## config.mk

```make
export PLATFORM = asap7
export DESIGN_NAME = ser_tx_arbiter
export DESIGN_NICKNAME = d
export VERILOG_FILES = /design/src/rtl/ser_tx_arbiter.sv
export SDC_FILE = /design/constraint.sdc
export NUM_CORES = 1
export LEC_CHECK = 0
export ABC_AREA = 1
export BUFFER_PORTS_ARGS = -buffer_cell BUFx2_ASAP7_75t_R
export CAP_MARGIN = 40
export CELL_PAD_IN_SITES_DETAIL_PLACEMENT = 1
export CELL_PAD_IN_SITES_GLOBAL_PLACEMENT = 1
export CORE_ASPECT_RATIO = 0.75
export CORE_MARGIN = 1
export CORE_UTILIZATION = 45
export CORNER = TC
export DETAILED_ROUTE_END_ITERATION = 6
export PLACE_DENSITY = 0.94
export SYNTH_ARGS = -nofsm -noshare
export SYNTH_HDL_FRONTEND = slang
export SYNTH_SLANG_ARGS = --single-unit
```

## constraint.sdc

```tcl
# times in ps, capacitances in fF
create_clock -name clk -period 660 [get_ports clk]
set_clock_uncertainty 5 [all_clocks]
set_input_delay 66 -clock clk [delete_from_list [all_inputs] [get_ports clk]]
set_output_delay 66 -clock clk [all_outputs]
set_load 0.5 [all_outputs]
```

## src/rtl/ser_tx_arbiter.sv

```systemverilog
// ---------------------------------------------------------------------------
// ser_tx_arbiter
//
// Shares one UART serial TX line between NUM_REQ byte producers. Requesters
// are granted round-robin and each granted byte is sent as an 8N1 frame
// (start 0, eight data bits LSB first, stop 1) at CLKDIV clocks per bit.
//
// Handshake: a requester raises req_valid[i] with its byte on
// req_data[8*i+7:8*i] and holds both stable until it sees req_ready[i].
// A transfer happens on the rising clk edge where req_valid[i] & req_ready[i]
// are both high. req_ready is a combinational one-hot grant that is only
// ever high while the transmitter is idle, enable is high and reset is low.
// Dropping req_valid before that edge is legal and simply withdraws the
// request; valids raised while a frame is in flight are not looked at.
//
// Ports
//   clk           system clock, all state on posedge
//   reset         asynchronous, active-high reset
//   enable        1 = new grants allowed; an in-flight frame always completes
//   req_valid     per-requester byte available
//   req_data      byte for requester i at [8*i+7:8*i]
//   req_ready     one-hot grant (combinational, idle only)
//   ser_tx        registered serial line, idles high
//   busy          frame in progress (START..STOP)
//   grant_id      index of the last granted requester
//   byte_cnt      frames completed, wraps 255 -> 0
//   dbg_state     current FSM state (0 IDLE, 1 START, 2 DATA, 3 STOP)
//   dbg_prio_ptr  requester index that has highest priority next
// ---------------------------------------------------------------------------
module ser_tx_arbiter #(
    parameter int NUM_REQ = 4,
    parameter int CLKDIV  = 3,
    localparam int IDW    = (NUM_REQ > 1) ? $clog2(NUM_REQ) : 1,
    localparam int DIVW   = (CLKDIV > 1) ? $clog2(CLKDIV) : 1
) (
    input  logic                 clk,
    input  logic                 reset,
    input  logic                 enable,
    input  logic [NUM_REQ-1:0]   req_valid,
    input  logic [8*NUM_REQ-1:0] req_data,
    output logic [NUM_REQ-1:0]   req_ready,
    output logic                 ser_tx,
    output logic                 busy,
    output logic [IDW-1:0]       grant_id,
    output logic [7:0]           byte_cnt,
    output logic [1:0]           dbg_state,
    output logic [IDW-1:0]       dbg_prio_ptr
);

    typedef enum logic [1:0] {
        S_IDLE  = 2'd0,
        S_START = 2'd1,
        S_DATA  = 2'd2,
        S_STOP  = 2'd3
    } state_t;

    state_t          state_q;
    state_t          state_d;

    logic [DIVW-1:0] div_q;
    logic [2:0]      bit_q;
    logic [7:0]      shift_q;
    logic            ser_tx_q;
    logic            busy_q;
    logic [IDW-1:0]  grant_id_q;
    logic [IDW-1:0]  prio_ptr_q;
    logic [7:0]      byte_cnt_q;

    logic            div_last;
    logic            win_found;
    logic [IDW-1:0]  win_idx;
    logic [IDW:0]    cand;
    logic            arb_go;
    logic [IDW-1:0]  ptr_after;

    // Last clock of the current bit period.
    assign div_last = (div_q == DIVW'(CLKDIV - 1));

    // -----------------------------------------------------------------------
    // Round-robin search: first valid requester at or above prio_ptr,
    // wrapping modulo NUM_REQ. cand is one bit wider so the wrap subtraction
    // never overflows.
    // -----------------------------------------------------------------------
    always_comb begin
        win_found = 1'b0;
        win_idx   = '0;
        cand      = '0;
        for (int k = 0; k < NUM_REQ; k++) begin
            cand = {1'b0, prio_ptr_q} + (IDW+1)'(k);
            if (cand >= (IDW+1)'(NUM_REQ)) begin
                cand = cand - (IDW+1)'(NUM_REQ);
            end
            if (!win_found && req_valid[cand[IDW-1:0]]) begin
                win_found = 1'b1;
                win_idx   = cand[IDW-1:0];
            end
        end
    end

    // A grant is offered (and, because ready is only raised for a valid
    // requester, also taken) whenever we are idle, enabled and someone asks.
    assign arb_go    = (state_q == S_IDLE) && enable && win_found;
    assign ptr_after = (win_idx == IDW'(NUM_REQ - 1)) ? '0 : win_idx + IDW'(1);

    // -----------------------------------------------------------------------
    // FSM state register
    // -----------------------------------------------------------------------
    always_ff @(posedge clk or posedge reset) begin
        if (reset) begin
            state_q <= S_IDLE;
        end else begin
            state_q <= state_d;
        end
    end

    // -----------------------------------------------------------------------
    // FSM next-state logic
    // -----------------------------------------------------------------------
    always_comb begin
        state_d = state_q;
        case (state_q)
            S_IDLE:  if (arb_go)                      state_d = S_START;
            S_START: if (div_last)                    state_d = S_DATA;
            S_DATA:  if (div_last && bit_q == 3'd7)   state_d = S_STOP;
            S_STOP:  if (div_last)                    state_d = S_IDLE;
            default:                                  state_d = S_IDLE;
        endcase
    end

    // -----------------------------------------------------------------------
    // FSM outputs: combinational one-hot grant. Gated by reset so that no
    // grant is ever shown while the block is held in reset.
    // -----------------------------------------------------------------------
    always_comb begin
        req_ready = '0;
        if (arb_go && !reset) begin
            req_ready[win_idx] = 1'b1;
        end
    end

    // -----------------------------------------------------------------------
    // Datapath: bit divider, bit counter, shift register and the registered
    // line. ser_tx is always loaded one edge ahead of the bit it carries, so
    // the start bit appears the cycle right after the handshake edge.
    // -----------------------------------------------------------------------
    always_ff @(posedge clk or posedge reset) begin
        if (reset) begin
            div_q      <= '0;
            bit_q      <= '0;
            shift_q    <= '0;
            ser_tx_q   <= 1'b1;
            busy_q     <= 1'b0;
            grant_id_q <= '0;
            prio_ptr_q <= '0;
            byte_cnt_q <= '0;
        end else begin
            case (state_q)
                S_IDLE: begin
                    if (arb_go) begin
                        shift_q    <= req_data[8*win_idx +: 8];
                        grant_id_q <= win_idx;
                        prio_ptr_q <= ptr_after;
                        ser_tx_q   <= 1'b0;
                        busy_q     <= 1'b1;
                        div_q      <= '0;
                        bit_q      <= '0;
                    end
                end
                S_START: begin
                    if (div_last) begin
                        div_q    <= '0;
                        ser_tx_q <= shift_q[0];
                    end else begin
                        div_q <= div_q + DIVW'(1);
                    end
                end
                S_DATA: begin
                    if (div_last) begin
                        div_q <= '0;
                        if (bit_q == 3'd7) begin
                            ser_tx_q <= 1'b1;
                        end else begin
                            bit_q    <= bit_q + 3'd1;
                            shift_q  <= shift_q >> 1;
                            ser_tx_q <= shift_q[1];
                        end
                    end else begin
                        div_q <= div_q + DIVW'(1);
                    end
                end
                S_STOP: begin
                    if (div_last) begin
                        div_q      <= '0;
                        busy_q     <= 1'b0;
                        byte_cnt_q <= byte_cnt_q + 8'd1;
                    end else begin
                        div_q <= div_q + DIVW'(1);
                    end
                end
                default: begin
                    div_q <= '0;
                end
            endcase
        end
    end

    assign ser_tx       = ser_tx_q;
    assign busy         = busy_q;
    assign grant_id     = grant_id_q;
    assign byte_cnt     = byte_cnt_q;
    assign dbg_state    = state_q;
    assign dbg_prio_ptr = prio_ptr_q;

endmodule

```

==> results of run 1 <==
[stage by stage]
step | instances | instance area [um2] | utilization [%] | setup WS (ps)
after floorplan | 294 | 35.3 | - | 298
after global placement | 399 | 39.9 | 54.8 | 163
after detailed placement | 400 | 40.1 | 55.1 | 155
after CTS | 408 | 41.0 | 56.4 | 94.1
after global routing | 408 | 41.0 | 56.4 | 74.6
final | 408 | 41.0 | 56.4 | 95.9
[cell usage in the layout (no fill, tap or decap)]
cell	n
NOR2x2	1
OA21x2	3
OAI22x1	2
TIEHIx1	29
OR2x2	2
AOI21x1	21
NAND2x1	40
BUFx10	2
INVx4	1
DFFASRHQNx1	29
INVx2	4
AND2x2	10
BUFx8	2
AND4x1	2
AO21x1	17
OAI21x1	35
NOR2x1	28
AND3x1	5
BUFx3	2
OR3x1	7
INVx1	29
XOR2x2	8
INVx3	1
AND2x4	1
NOR3x1	6
XOR2x1	1
NAND2x2	3
BUFx2	63
[area by class of cell]
class                      instances  area [um2]
fill                             561        31.8
multi-input combinational        192        20.0
sequential                        29        11.0
timing repair buffer              61        4.61
inverter                          35        1.66
tap                               54        1.57
tie                               29        1.27
clock buffer                       8       0.919
[critical path, stage by stage, from the launching register on]
cell and delay, ps:
DFFASRHQNx1 147, XOR2x1 60, OAI21x1 27, NAND2x2 26
NAND2x2 19, OAI21x1 21, NOR2x2 35, INVx2 46
AND4x1 39, BUFx2 20
[final timing paths]
check,startpoint,to
worst max-delay path,dbg_prio_ptr[0],req_ready[2]
worst min-delay path,reset,shift_q[7]
worst max register to register,dbg_prio_ptr[0],bit_q[0]
worst min register to register,busy,busy
max in group asynchronous,reset,ser_tx
min in group clk,req_data[11],shift_q[3]
[power by group through the flow]
stage / Clock, uW / Combinational (uW) / Sequential [uW]
after floorplan: 0 / 304 / 87.5
after global placement: 0 / 306 / 95.7
after detailed placement: 0 / 314 / 96.1
after CTS: 42.3 / 315 / 94.7
after global routing: 44.1 / 330 / 95.9
final: 41.8 / 313 / 94.6
[sequential cells by signal, summed over array words and instances, names as in the netlist]
name	count
dbg_state	2
div_q	2
dbg_prio_ptr	2
busy	1
shift_q	8
bit_q	3
ser_tx	1
byte_cnt	8
grant_id	2
[cell families after synthesis]
logic type             Yosys count  share of synthesized area, %
XOR/XNOR                         9                          4.28
AND/OR/NAND/NOR                105                          29.2
AO/OA/AOI/OAI                   78                          25.3
buffers and inverters           44                          8.94
other                            1                         0.128
flip-flops                      29                          32.2
[per-layer routing]
metal	track usage [%]	wire length, um
M7	0	0
M6	0	0
M5	2.62	33
M4	3.22	45
M3	14.1	308
M2	15.7	266
==> key figures, run 1 <==
Run status
  – Status: finished clean

Synth
  – Top cells by area, synth: DFFASRHQNx1 32%, OAI21x1 12%, NAND2x1 10%, AOI21x1 7.2%, NOR2x1 7.2%
  – Yosys cell types: 29
  – Asr flop ratio synth: 100%
  – Register area share after synthesis: 32.2%
  – Top cell type's share of synthesized area: 32.2%
  – #FFs+latches synth: 29
  – Mean Syn Cell Area: 0.128 um2
  – Mapped Cells: 266
  – Most common cell in the netlist: NAND2x1
  – Synth top cells by count: 40 x NAND2x1, 35 x OAI21x1, 29 x DFFASRHQNx1, 29 x INVx1, 28 x NOR2x1
  – Top FF cell, synth: DFFASRHQNx1
  – Leading area contributor after synthesis: DFFASRHQNx1
  – Synth warn: 1
  – Area of the mapped netlist: 34.1 um2

Timing
  – Final Cycle Share: 85.5%
  – Slew Viols, Final: 0
  – Final setup violation count: 0
  – RSZ-0062 raised after global routing: no
  – Hold Violations, Final: 0
  – Clock period minus worst slack: 564 ps
  – Achievable Freq: 1.77 GHz
  – Worst slew pin tran: 202 ps
  – Hold Slack: 40.0 ps
  – Setup TNS: 0 ps
  – Slew HR: 36.8%

Power
  – Clock power share: 9.3%
  – NetSw: 235 uW
  – Power Total: 449 uW
  – Sequential power share: 21.1%
  – Leak: 0.0284 uW
  – Combinational group share of total power: 69.6%
  – Sw frac: 52.3%
  – Maximum vdd drop: 2.89 mV
  – Pwr per Cell Area: 10900 nW/um2
  – Internal: 214 uW

Drt
  – DRT iter0 DRCs: 45
  – DR WL/cell: 1.60 um
  – DR vias/cell: 6.11
  – Post-Route WL: 654 um
  – Total number of vias: 2491
  – Antenna violation net count after detailed routing: 0
  – DRC violations left: 0
  – Drt first pass iters: 3

Die
  – FP Rows: 27
  – Die area: 115 um2
  – IO Pins: 59
  – Die Span Y: 9.54 um
  – Die X: 12.1 um
  – Area of the core: 72.8 um2
  – Initial Util: 46.8%

Clock tree
  – Hold Buf Count CTS: 0
  – CTS sink cnt: 29
  – Clock Latency Late Sink: 51 ps
  – H-tree levels: 2
  – Post-CTS Setup Bufs: 0
  – CTS buffer count: 5
  – Post-CTS sizing: 0
  – Reg clk slew, reported paths: 28 ps
  – Clock root buffer: BUFx2
  – Max clock buf depth: 2
  – CTS tree: done

Setup path
  – Crit start category: flop
  – Worst-path fanout max: 18
  – WP data arrival: 493 ps
  – R2R Setup Slk: 171 ps
  – Critical path data required time: 589 ps
  – WS Path Type: flop to output port
  – Crit path capture type: output port
  – R2r worst-path depth: 9

Global routing
  – Pin count of the biggest net entering global routing: 34
  – Total gr overflow: 0
  – GRT Util Overall: 7.29%
  – Vias in the first global route: 2522
  – First-pass GRT wire length: 1090 um

Placed design
  – Gpl congestion: 0.502
  – Port Buffers: 58
  – Post-DP HPWL: 533 um

Finish
  – Diode count: 0
  – Synthesis-to-finish area growth: 20.3%
  – Nets: 392
  – Share of post-route cells with drive strength above 1: 29.1%

Worst hold path
  – Worst Hold Class: input pin to asynchronous set/reset pin

Run
  – Max cap viols: 0
(Power assumes the default switching activity.)
==> run 2: changes to the inputs <==
- BUFFER_PORTS_ARGS: -buffer_cell BUFx2_ASAP7_75t_R -> not set
- DONT_BUFFER_PORTS: not set -> 1
- PLACE_DENSITY: 0.94 -> 0.85
==> run 2 against run 1 <==
Effect of this change:
- design area is 11% lower
- core utilization is 6.2 points lower
- clock power is 26% lower
- cell count is 14% lower
- count of clock-buffer cells in the layout is 1 lower
- sequential share of layout area is 3.3 points higher
- flip-flop and latch count stayed put
- power is 5.2% lower
- highest routed layer unchanged
==> key figures, run 2 (synthesized netlist as in run 1, its figures left out) <==
Finish
  – Commonest non-fill, non-tap cells in the layout: 40 x NAND2x1, 35 x OAI21x1, 29 x INVx1, 29 x DFFASRHQNx1, 29 x TIEHIx1 (was 63 x BUFx2, 40 x NAND2x1, 35 x OAI21x1)
  – Final instance area: 36.5 um2 (was 41.0 um2)
  – Diode count: 0 (unchanged)
  – # fillers: 531 (was 561)
  – Synthesis-to-finish area growth: 7.14% (was 20.3%)
  – Final Util: 50.2% (was 56.4%)
  – Most common cell after layout, fill and taps aside: NAND2x1 (was BUFx2)
  – Share of post-route cells with drive strength above 1: 15.2% (was 29.1%)
  – Nets: 335 (was 392)

Worst hold path
  – Worst Hold Class: input pin to asynchronous set/reset pin (unchanged)

Drt
  – M3 wire len: 290 um (was 308 um)
  – DR vias/cell: 6.42 (was 6.11)
  – DR WL/cell: 1.82 um (was 1.60 um)
  – WL M4: 62 um (was 45 um)
  – Antenna violation net count after detailed routing: 0 (unchanged)
  – Drt first pass iters: 3 (unchanged)
  – DRT iter0 DRCs: 20 (was 45)
  – DRC violations left: 0 (unchanged)
  – Post-Route WL: 636 um (was 654 um)
  – Total number of vias: 2247 (was 2491)
  – Highest metal used: M5 (unchanged)
  – Routed length on M2: 251 um (was 266 um)

Power
  – Sequential power share: 21.8% (was 21.1%)
  – Sw frac: 54.3% (was 52.3%)
  – Pwr per Cell Area: 11700 nW/um2 (was 10900 nW/um2)
  – Combinational group share of total power: 70.9% (was 69.6%)
  – Internal: 195 uW (was 214 uW)
  – Maximum vdd drop: 3.17 mV (was 2.89 mV)
  – Leak: 0.0231 uW (was 0.0284 uW)
  – NetSw: 231 uW (was 235 uW)
  – Clock power share: 7.3% (was 9.3%)

Timing
  – Setup TNS: 0 ps (unchanged)
  – Hold Violations, Final: 0 (unchanged)
  – Final setup violation count: 0 (unchanged)
  – Slew HR: 43.2% (was 36.8%)
  – RSZ-0062 raised after global routing: no (unchanged)
  – Achievable Freq: 1.81 GHz (was 1.77 GHz)
  – Hold Slack: 23.6 ps (was 40.0 ps)
  – Worst slew pin tran: 182 ps (was 202 ps)
  – Slew Viols, Final: 0 (unchanged)
  – Clock period minus worst slack: 553 ps (was 564 ps)
  – Final Cycle Share: 83.8% (was 85.5%)

Setup path
  – WP data arrival: 482 ps (was 493 ps)
  – Crit path capture type: output port (unchanged)
  – Crit start category: flop (unchanged)
  – Worst-path fanout max: 19 (was 18)
  – WS Path Type: flop to output port (unchanged)
  – Critical path data required time: 589 ps (about the same)

Die
  – Area of the core: 72.8 um2 (unchanged)
  – IO Pins: 59 (unchanged)
  – Die Span Y: 9.54 um (unchanged)
  – Initial Util: 46.8% (unchanged)
  – FP Rows: 27 (unchanged)
  – Die area: 115 um2 (unchanged)
  – Die X: 12.1 um (unchanged)

Clock tree
  – Clock Latency Late Sink: 49 ps (was 51 ps)
  – Hold Buf Count CTS: 0 (unchanged)
  – Reg clk slew, reported paths: 26 ps (was 28 ps)
  – H-tree levels: 2 (unchanged)
  – Clock root buffer: BUFx2 (unchanged)
  – Max clock buf depth: 2 (unchanged)
  – Post-CTS Setup Bufs: 0 (unchanged)
  – CTS sink cnt: 29 (unchanged)
  – Post-CTS sizing: 0 (unchanged)
  – CTS buffer count: 5 (unchanged)
  – CTS tree: done (unchanged)

Global routing
  – First-pass GRT wire length: 1040 um (was 1090 um)
  – Pin count of the biggest net entering global routing: 34 (unchanged)
  – GRT Util Overall: 7.07% (was 7.29%)
  – Vias in the first global route: 2213 (was 2522)
  – Total gr overflow: 0 (unchanged)

Placed design
  – Area of placed instances: 35.9 um2 (was 40.1 um2)
  – Gpl congestion: 0.536 (was 0.502)
  – Post-DP HPWL: 530 um (was 533 um)
  – Port Buffers: 0 (was 58)

Run status
  – Status: finished clean (unchanged)

Run
  – Max cap viols: 0 (unchanged)
run 2: cell type report:
class                   count  area [um2]  share of cell area (%)
multi-input cells         192        20.0                    54.8
flip-flops and latches     29        11.0                    30.1
inverters                  35        1.66                    4.55
well taps                  54        1.57                    4.31
tie cells                  29        1.27                    3.47
clock buffers               7       0.612                    1.68
repair buffers              4       0.408                    1.12
run 2: final timing paths:
path	start	endpoint	slack, ps	depth (start not counted)
setup / recovery	dbg_prio_ptr[0]	req_ready[1]	107	9
hold / removal	reset	shift_q[7]	24	2
setup reg to reg	dbg_prio_ptr[0]	shift_q[5]	165	12
hold reg to reg	busy	busy	50	1
max in group asynchronous	reset	ser_tx	570	2
min in group clk	req_data[9]	shift_q[1]	30	4
run 2: worst max-delay path, stage by stage (launching register included):
cell	delay [ps]
DFFASRHQNx1	130
XOR2x1	56
INVx3	20
NAND2x2	18
NAND2x2	16
NAND2x2	21
INVx2	10
OAI21x1	82
INVx1	46
AND4x1	28
run 2: per-layer routing:
layer	track usage [%]	vias up
M6	0	0
M3	12.9	121
M4	3.39	39
M1	-	882
M7	0	-
M2	15.8	1205
M5	2.51	0
run 2: power groups by stage:
stage | Clock [uW] | Combinational, uW | Sequential, uW
4_1_cts | 31.5 | 304 | 93.1
5_1_grt | 33.0 | 318 | 94.4
2_1_floorplan | 0 | 304 | 87.5
3_3_place_gp | 0 | 297 | 94.2
6_report | 30.9 | 302 | 92.8
3_5_place_dp | 0 | 304 | 94.6
run 2: through the flow:
step | power (uW) | setup WS, ps | cells
5_1_grt | 445 | 84.3 | 350
4_1_cts | 429 | 105 | 350
3_5_place_dp | 398 | 164 | 343
3_3_place_gp | 392 | 174 | 342
2_1_floorplan | 391 | 298 | 294
6_report | 426 | 107 | 350
==> run 3: changes to the inputs <==
- clock period: 660 -> 530 ps (I/O delays scaled with it)
==> run 3 against run 2 <==
Effect of this change:
- core utilization increased by 0.52 points
- clock power increased by 59%
- first-iteration DRC count increased by 130%
- cell count increased by 0.57%
- flip-flop and latch count unchanged
- design area increased by 1.0%
- global-route usage about the same
- count of clock-buffer cells in the layout increased by 1
- via count unchanged
- power increased by 27%
- wire length increased by 0.31%
- register-to-register slack got worse by 51 ps
- critical path type unchanged
- largest power group unchanged
==> key figures, run 3 (synthesized netlist as in run 1, its figures left out) <==
Finish
  – Synthesis-to-finish area growth: 8.25% (was 7.14%)
  – Most common cell after layout, fill and taps aside: NAND2x1 (unchanged)
  – Nets: 336 (was 335)
  – Share of post-route cells with drive strength above 1: 15.8% (was 15.2%)
  – Post-Layout Cell Count: 352 (was 350)
  – Diode count: 0 (unchanged)
  – Commonest non-fill, non-tap cells in the layout: 40 x NAND2x1, 35 x OAI21x1, 29 x INVx1, 29 x DFFASRHQNx1, 29 x TIEHIx1 (unchanged)
  – Final instance area: 36.9 um2 (was 36.5 um2)

Run
  – Max cap viols: 0 (unchanged)

Die
  – IO Pins: 59 (unchanged)
  – Die X: 12.1 um (unchanged)
  – Area of the core: 72.8 um2 (unchanged)
  – Die area: 115 um2 (unchanged)
  – FP Rows: 27 (unchanged)
  – Die Span Y: 9.54 um (unchanged)
  – Initial Util: 46.8% (unchanged)

Placed design
  – Dpl ws: 113 ps (was 164 ps)
  – Area of placed instances: 36.1 um2 (was 35.9 um2)
  – Gpl congestion: 0.526 (was 0.536)
  – Placed cells: 344 (was 343)
  – Port Buffers: 0 (unchanged)
  – Post-DP HPWL: 514 um (was 530 um)

Drt
  – DR WL/cell: 1.81 um (was 1.82 um)
  – Total number of vias: 2247 (unchanged)
  – Routed length on M2: 253 um (was 251 um)
  – Drt first pass iters: 3 (unchanged)
  – Post-Route WL: 638 um (was 636 um)
  – DR vias/cell: 6.38 (was 6.42)
  – WL M4: 62 um (unchanged)
  – DRT iter0 DRCs: 45 (was 20)
  – Antenna violation net count after detailed routing: 0 (unchanged)
  – DRC violations left: 0 (unchanged)
  – M3 wire len: 288 um (was 290 um)

Global routing
  – First-pass GRT wire length: 1050 um (was 1040 um)
  – Total gr overflow: 0 (unchanged)
  – Vias in the first global route: 2230 (was 2213)
  – GRT Util Overall: 7.11% (was 7.07%)
  – Pin count of the biggest net entering global routing: 34 (unchanged)

Timing
  – Hold Violations, Final: 0 (unchanged)
  – Clock period minus worst slack: 476 ps
  – Setup TNS: 0 ps (unchanged)
  – Achievable Freq: 2.10 GHz
  – Slew HR: 61.6% (was 43.2%)
  – Final Cycle Share: 89.8%
  – Worst setup margin: 54.1 ps (was 107 ps)
  – Final setup violation count: 0 (unchanged)
  – RSZ-0062 raised after global routing: no (unchanged)
  – Worst slew pin tran: 123 ps (was 182 ps)
  – Slew Viols, Final: 0 (unchanged)

Clock tree
  – Post-CTS Setup Bufs: 0 (unchanged)
  – CTS sink cnt: 29 (unchanged)
  – CTS tree: done (unchanged)
  – Reg clk slew, reported paths: 29 ps (was 26 ps)
  – Max clock buf depth: 2 (unchanged)
  – Post-CTS sizing: 0 (unchanged)
  – Hold Buf Count CTS: 0 (unchanged)
  – Clock Latency Late Sink: 50 ps (was 49 ps)
  – H-tree levels: 2 (unchanged)
  – Clock root buffer: BUFx2 (unchanged)
  – CTS buffer count: 5 (unchanged)

Setup path
  – Crit start category: flop (unchanged)
  – Worst-path fanout max: 18 (was 19)
  – Crit path capture type: output port (unchanged)
  – WP data arrival: 418 ps (was 482 ps)
  – Critical path data required time: 472 ps (was 589 ps)
  – R2R Setup Slk: 114 ps (was 165 ps)
  – WS Path Type: flop to output port (unchanged)

Power
  – Maximum vdd drop: 3.96 mV (was 3.17 mV)
  – Pwr per Cell Area: 14600 nW/um2 (was 11700 nW/um2)
  – Power Total: 540 uW (was 426 uW)
  – Leak: 0.0238 uW (was 0.0231 uW)

Run status
  – Status: finished clean (unchanged)

Worst hold path
  – Worst Hold Class: input pin to asynchronous set/reset pin (unchanged)
run 3: cell types whose count changed in the layout (fill, tap and decap cells not counted), sizes merged:
cell / previous run / this run
BUF: 11 / 13
run 3: worst paths after layout:
| path | from | end | cells past startpoint |
|---|---|---|---|
| max in group asynchronous | reset | ser_tx | 2 |
| max | dbg_prio_ptr[0] | req_ready[2] | 10 |
| max reg2reg | dbg_prio_ptr[0] | bit_q[2] | 10 |
| min in group clk | req_data[13] | shift_q[5] | 4 |
| min reg2reg | busy | busy | 1 |
| min | reset | byte_cnt[6] | 2 |
run 3: per-layer routing:
metal	share of wire, %	GRT usage [%]	vias up
M5	5.2	2.32	0
M6	0	0	0
M7	0	0	-
M4	9.7	3.53	38
M2	40	15.5	1205
M3	45	13.4	119
M1	-	-	885
run 3: critical path: stages, from the launching register on:
cell and delay [ps]:
DFFASRHQNx1 60, BUFx3 44, XOR2x1 42, INVx3 22
NAND2x2 13, NAND2x2 19, NAND2x2 18, OAI21x1 21
NOR2x2 34, INVx2 47, AND4x1 40
run 3: metrics by stage:
step	utilization [%]	hold WS, ps
after CTS	50.7	13.4
after detailed placement	49.5	52.6
final	50.7	7.98
after floorplan	-	50.2
after global placement	49.2	52.4
after global routing	50.7	9.33
run 3: power by group:
part	leakage (uW)	internal, uW	total (uW)	switching [uW]
combinational	0.0181	133	382	249
clock	0.00102	27.1	49.2	22.1
sequential	0.00470	91.2	109	17.4
total	0.0238	252	540	289
run 3: cell type report:
class,instances,area [um2]
Timing Repair Buffer,5,0.554
Sequential cell,29,11.0
Fill cell,521,35.9
Clock buffer,8,0.846
Multi-Input combinational cell,192,20.0
Tap cell,54,1.57
Tie cell,29,1.27
Inverter,35,1.66
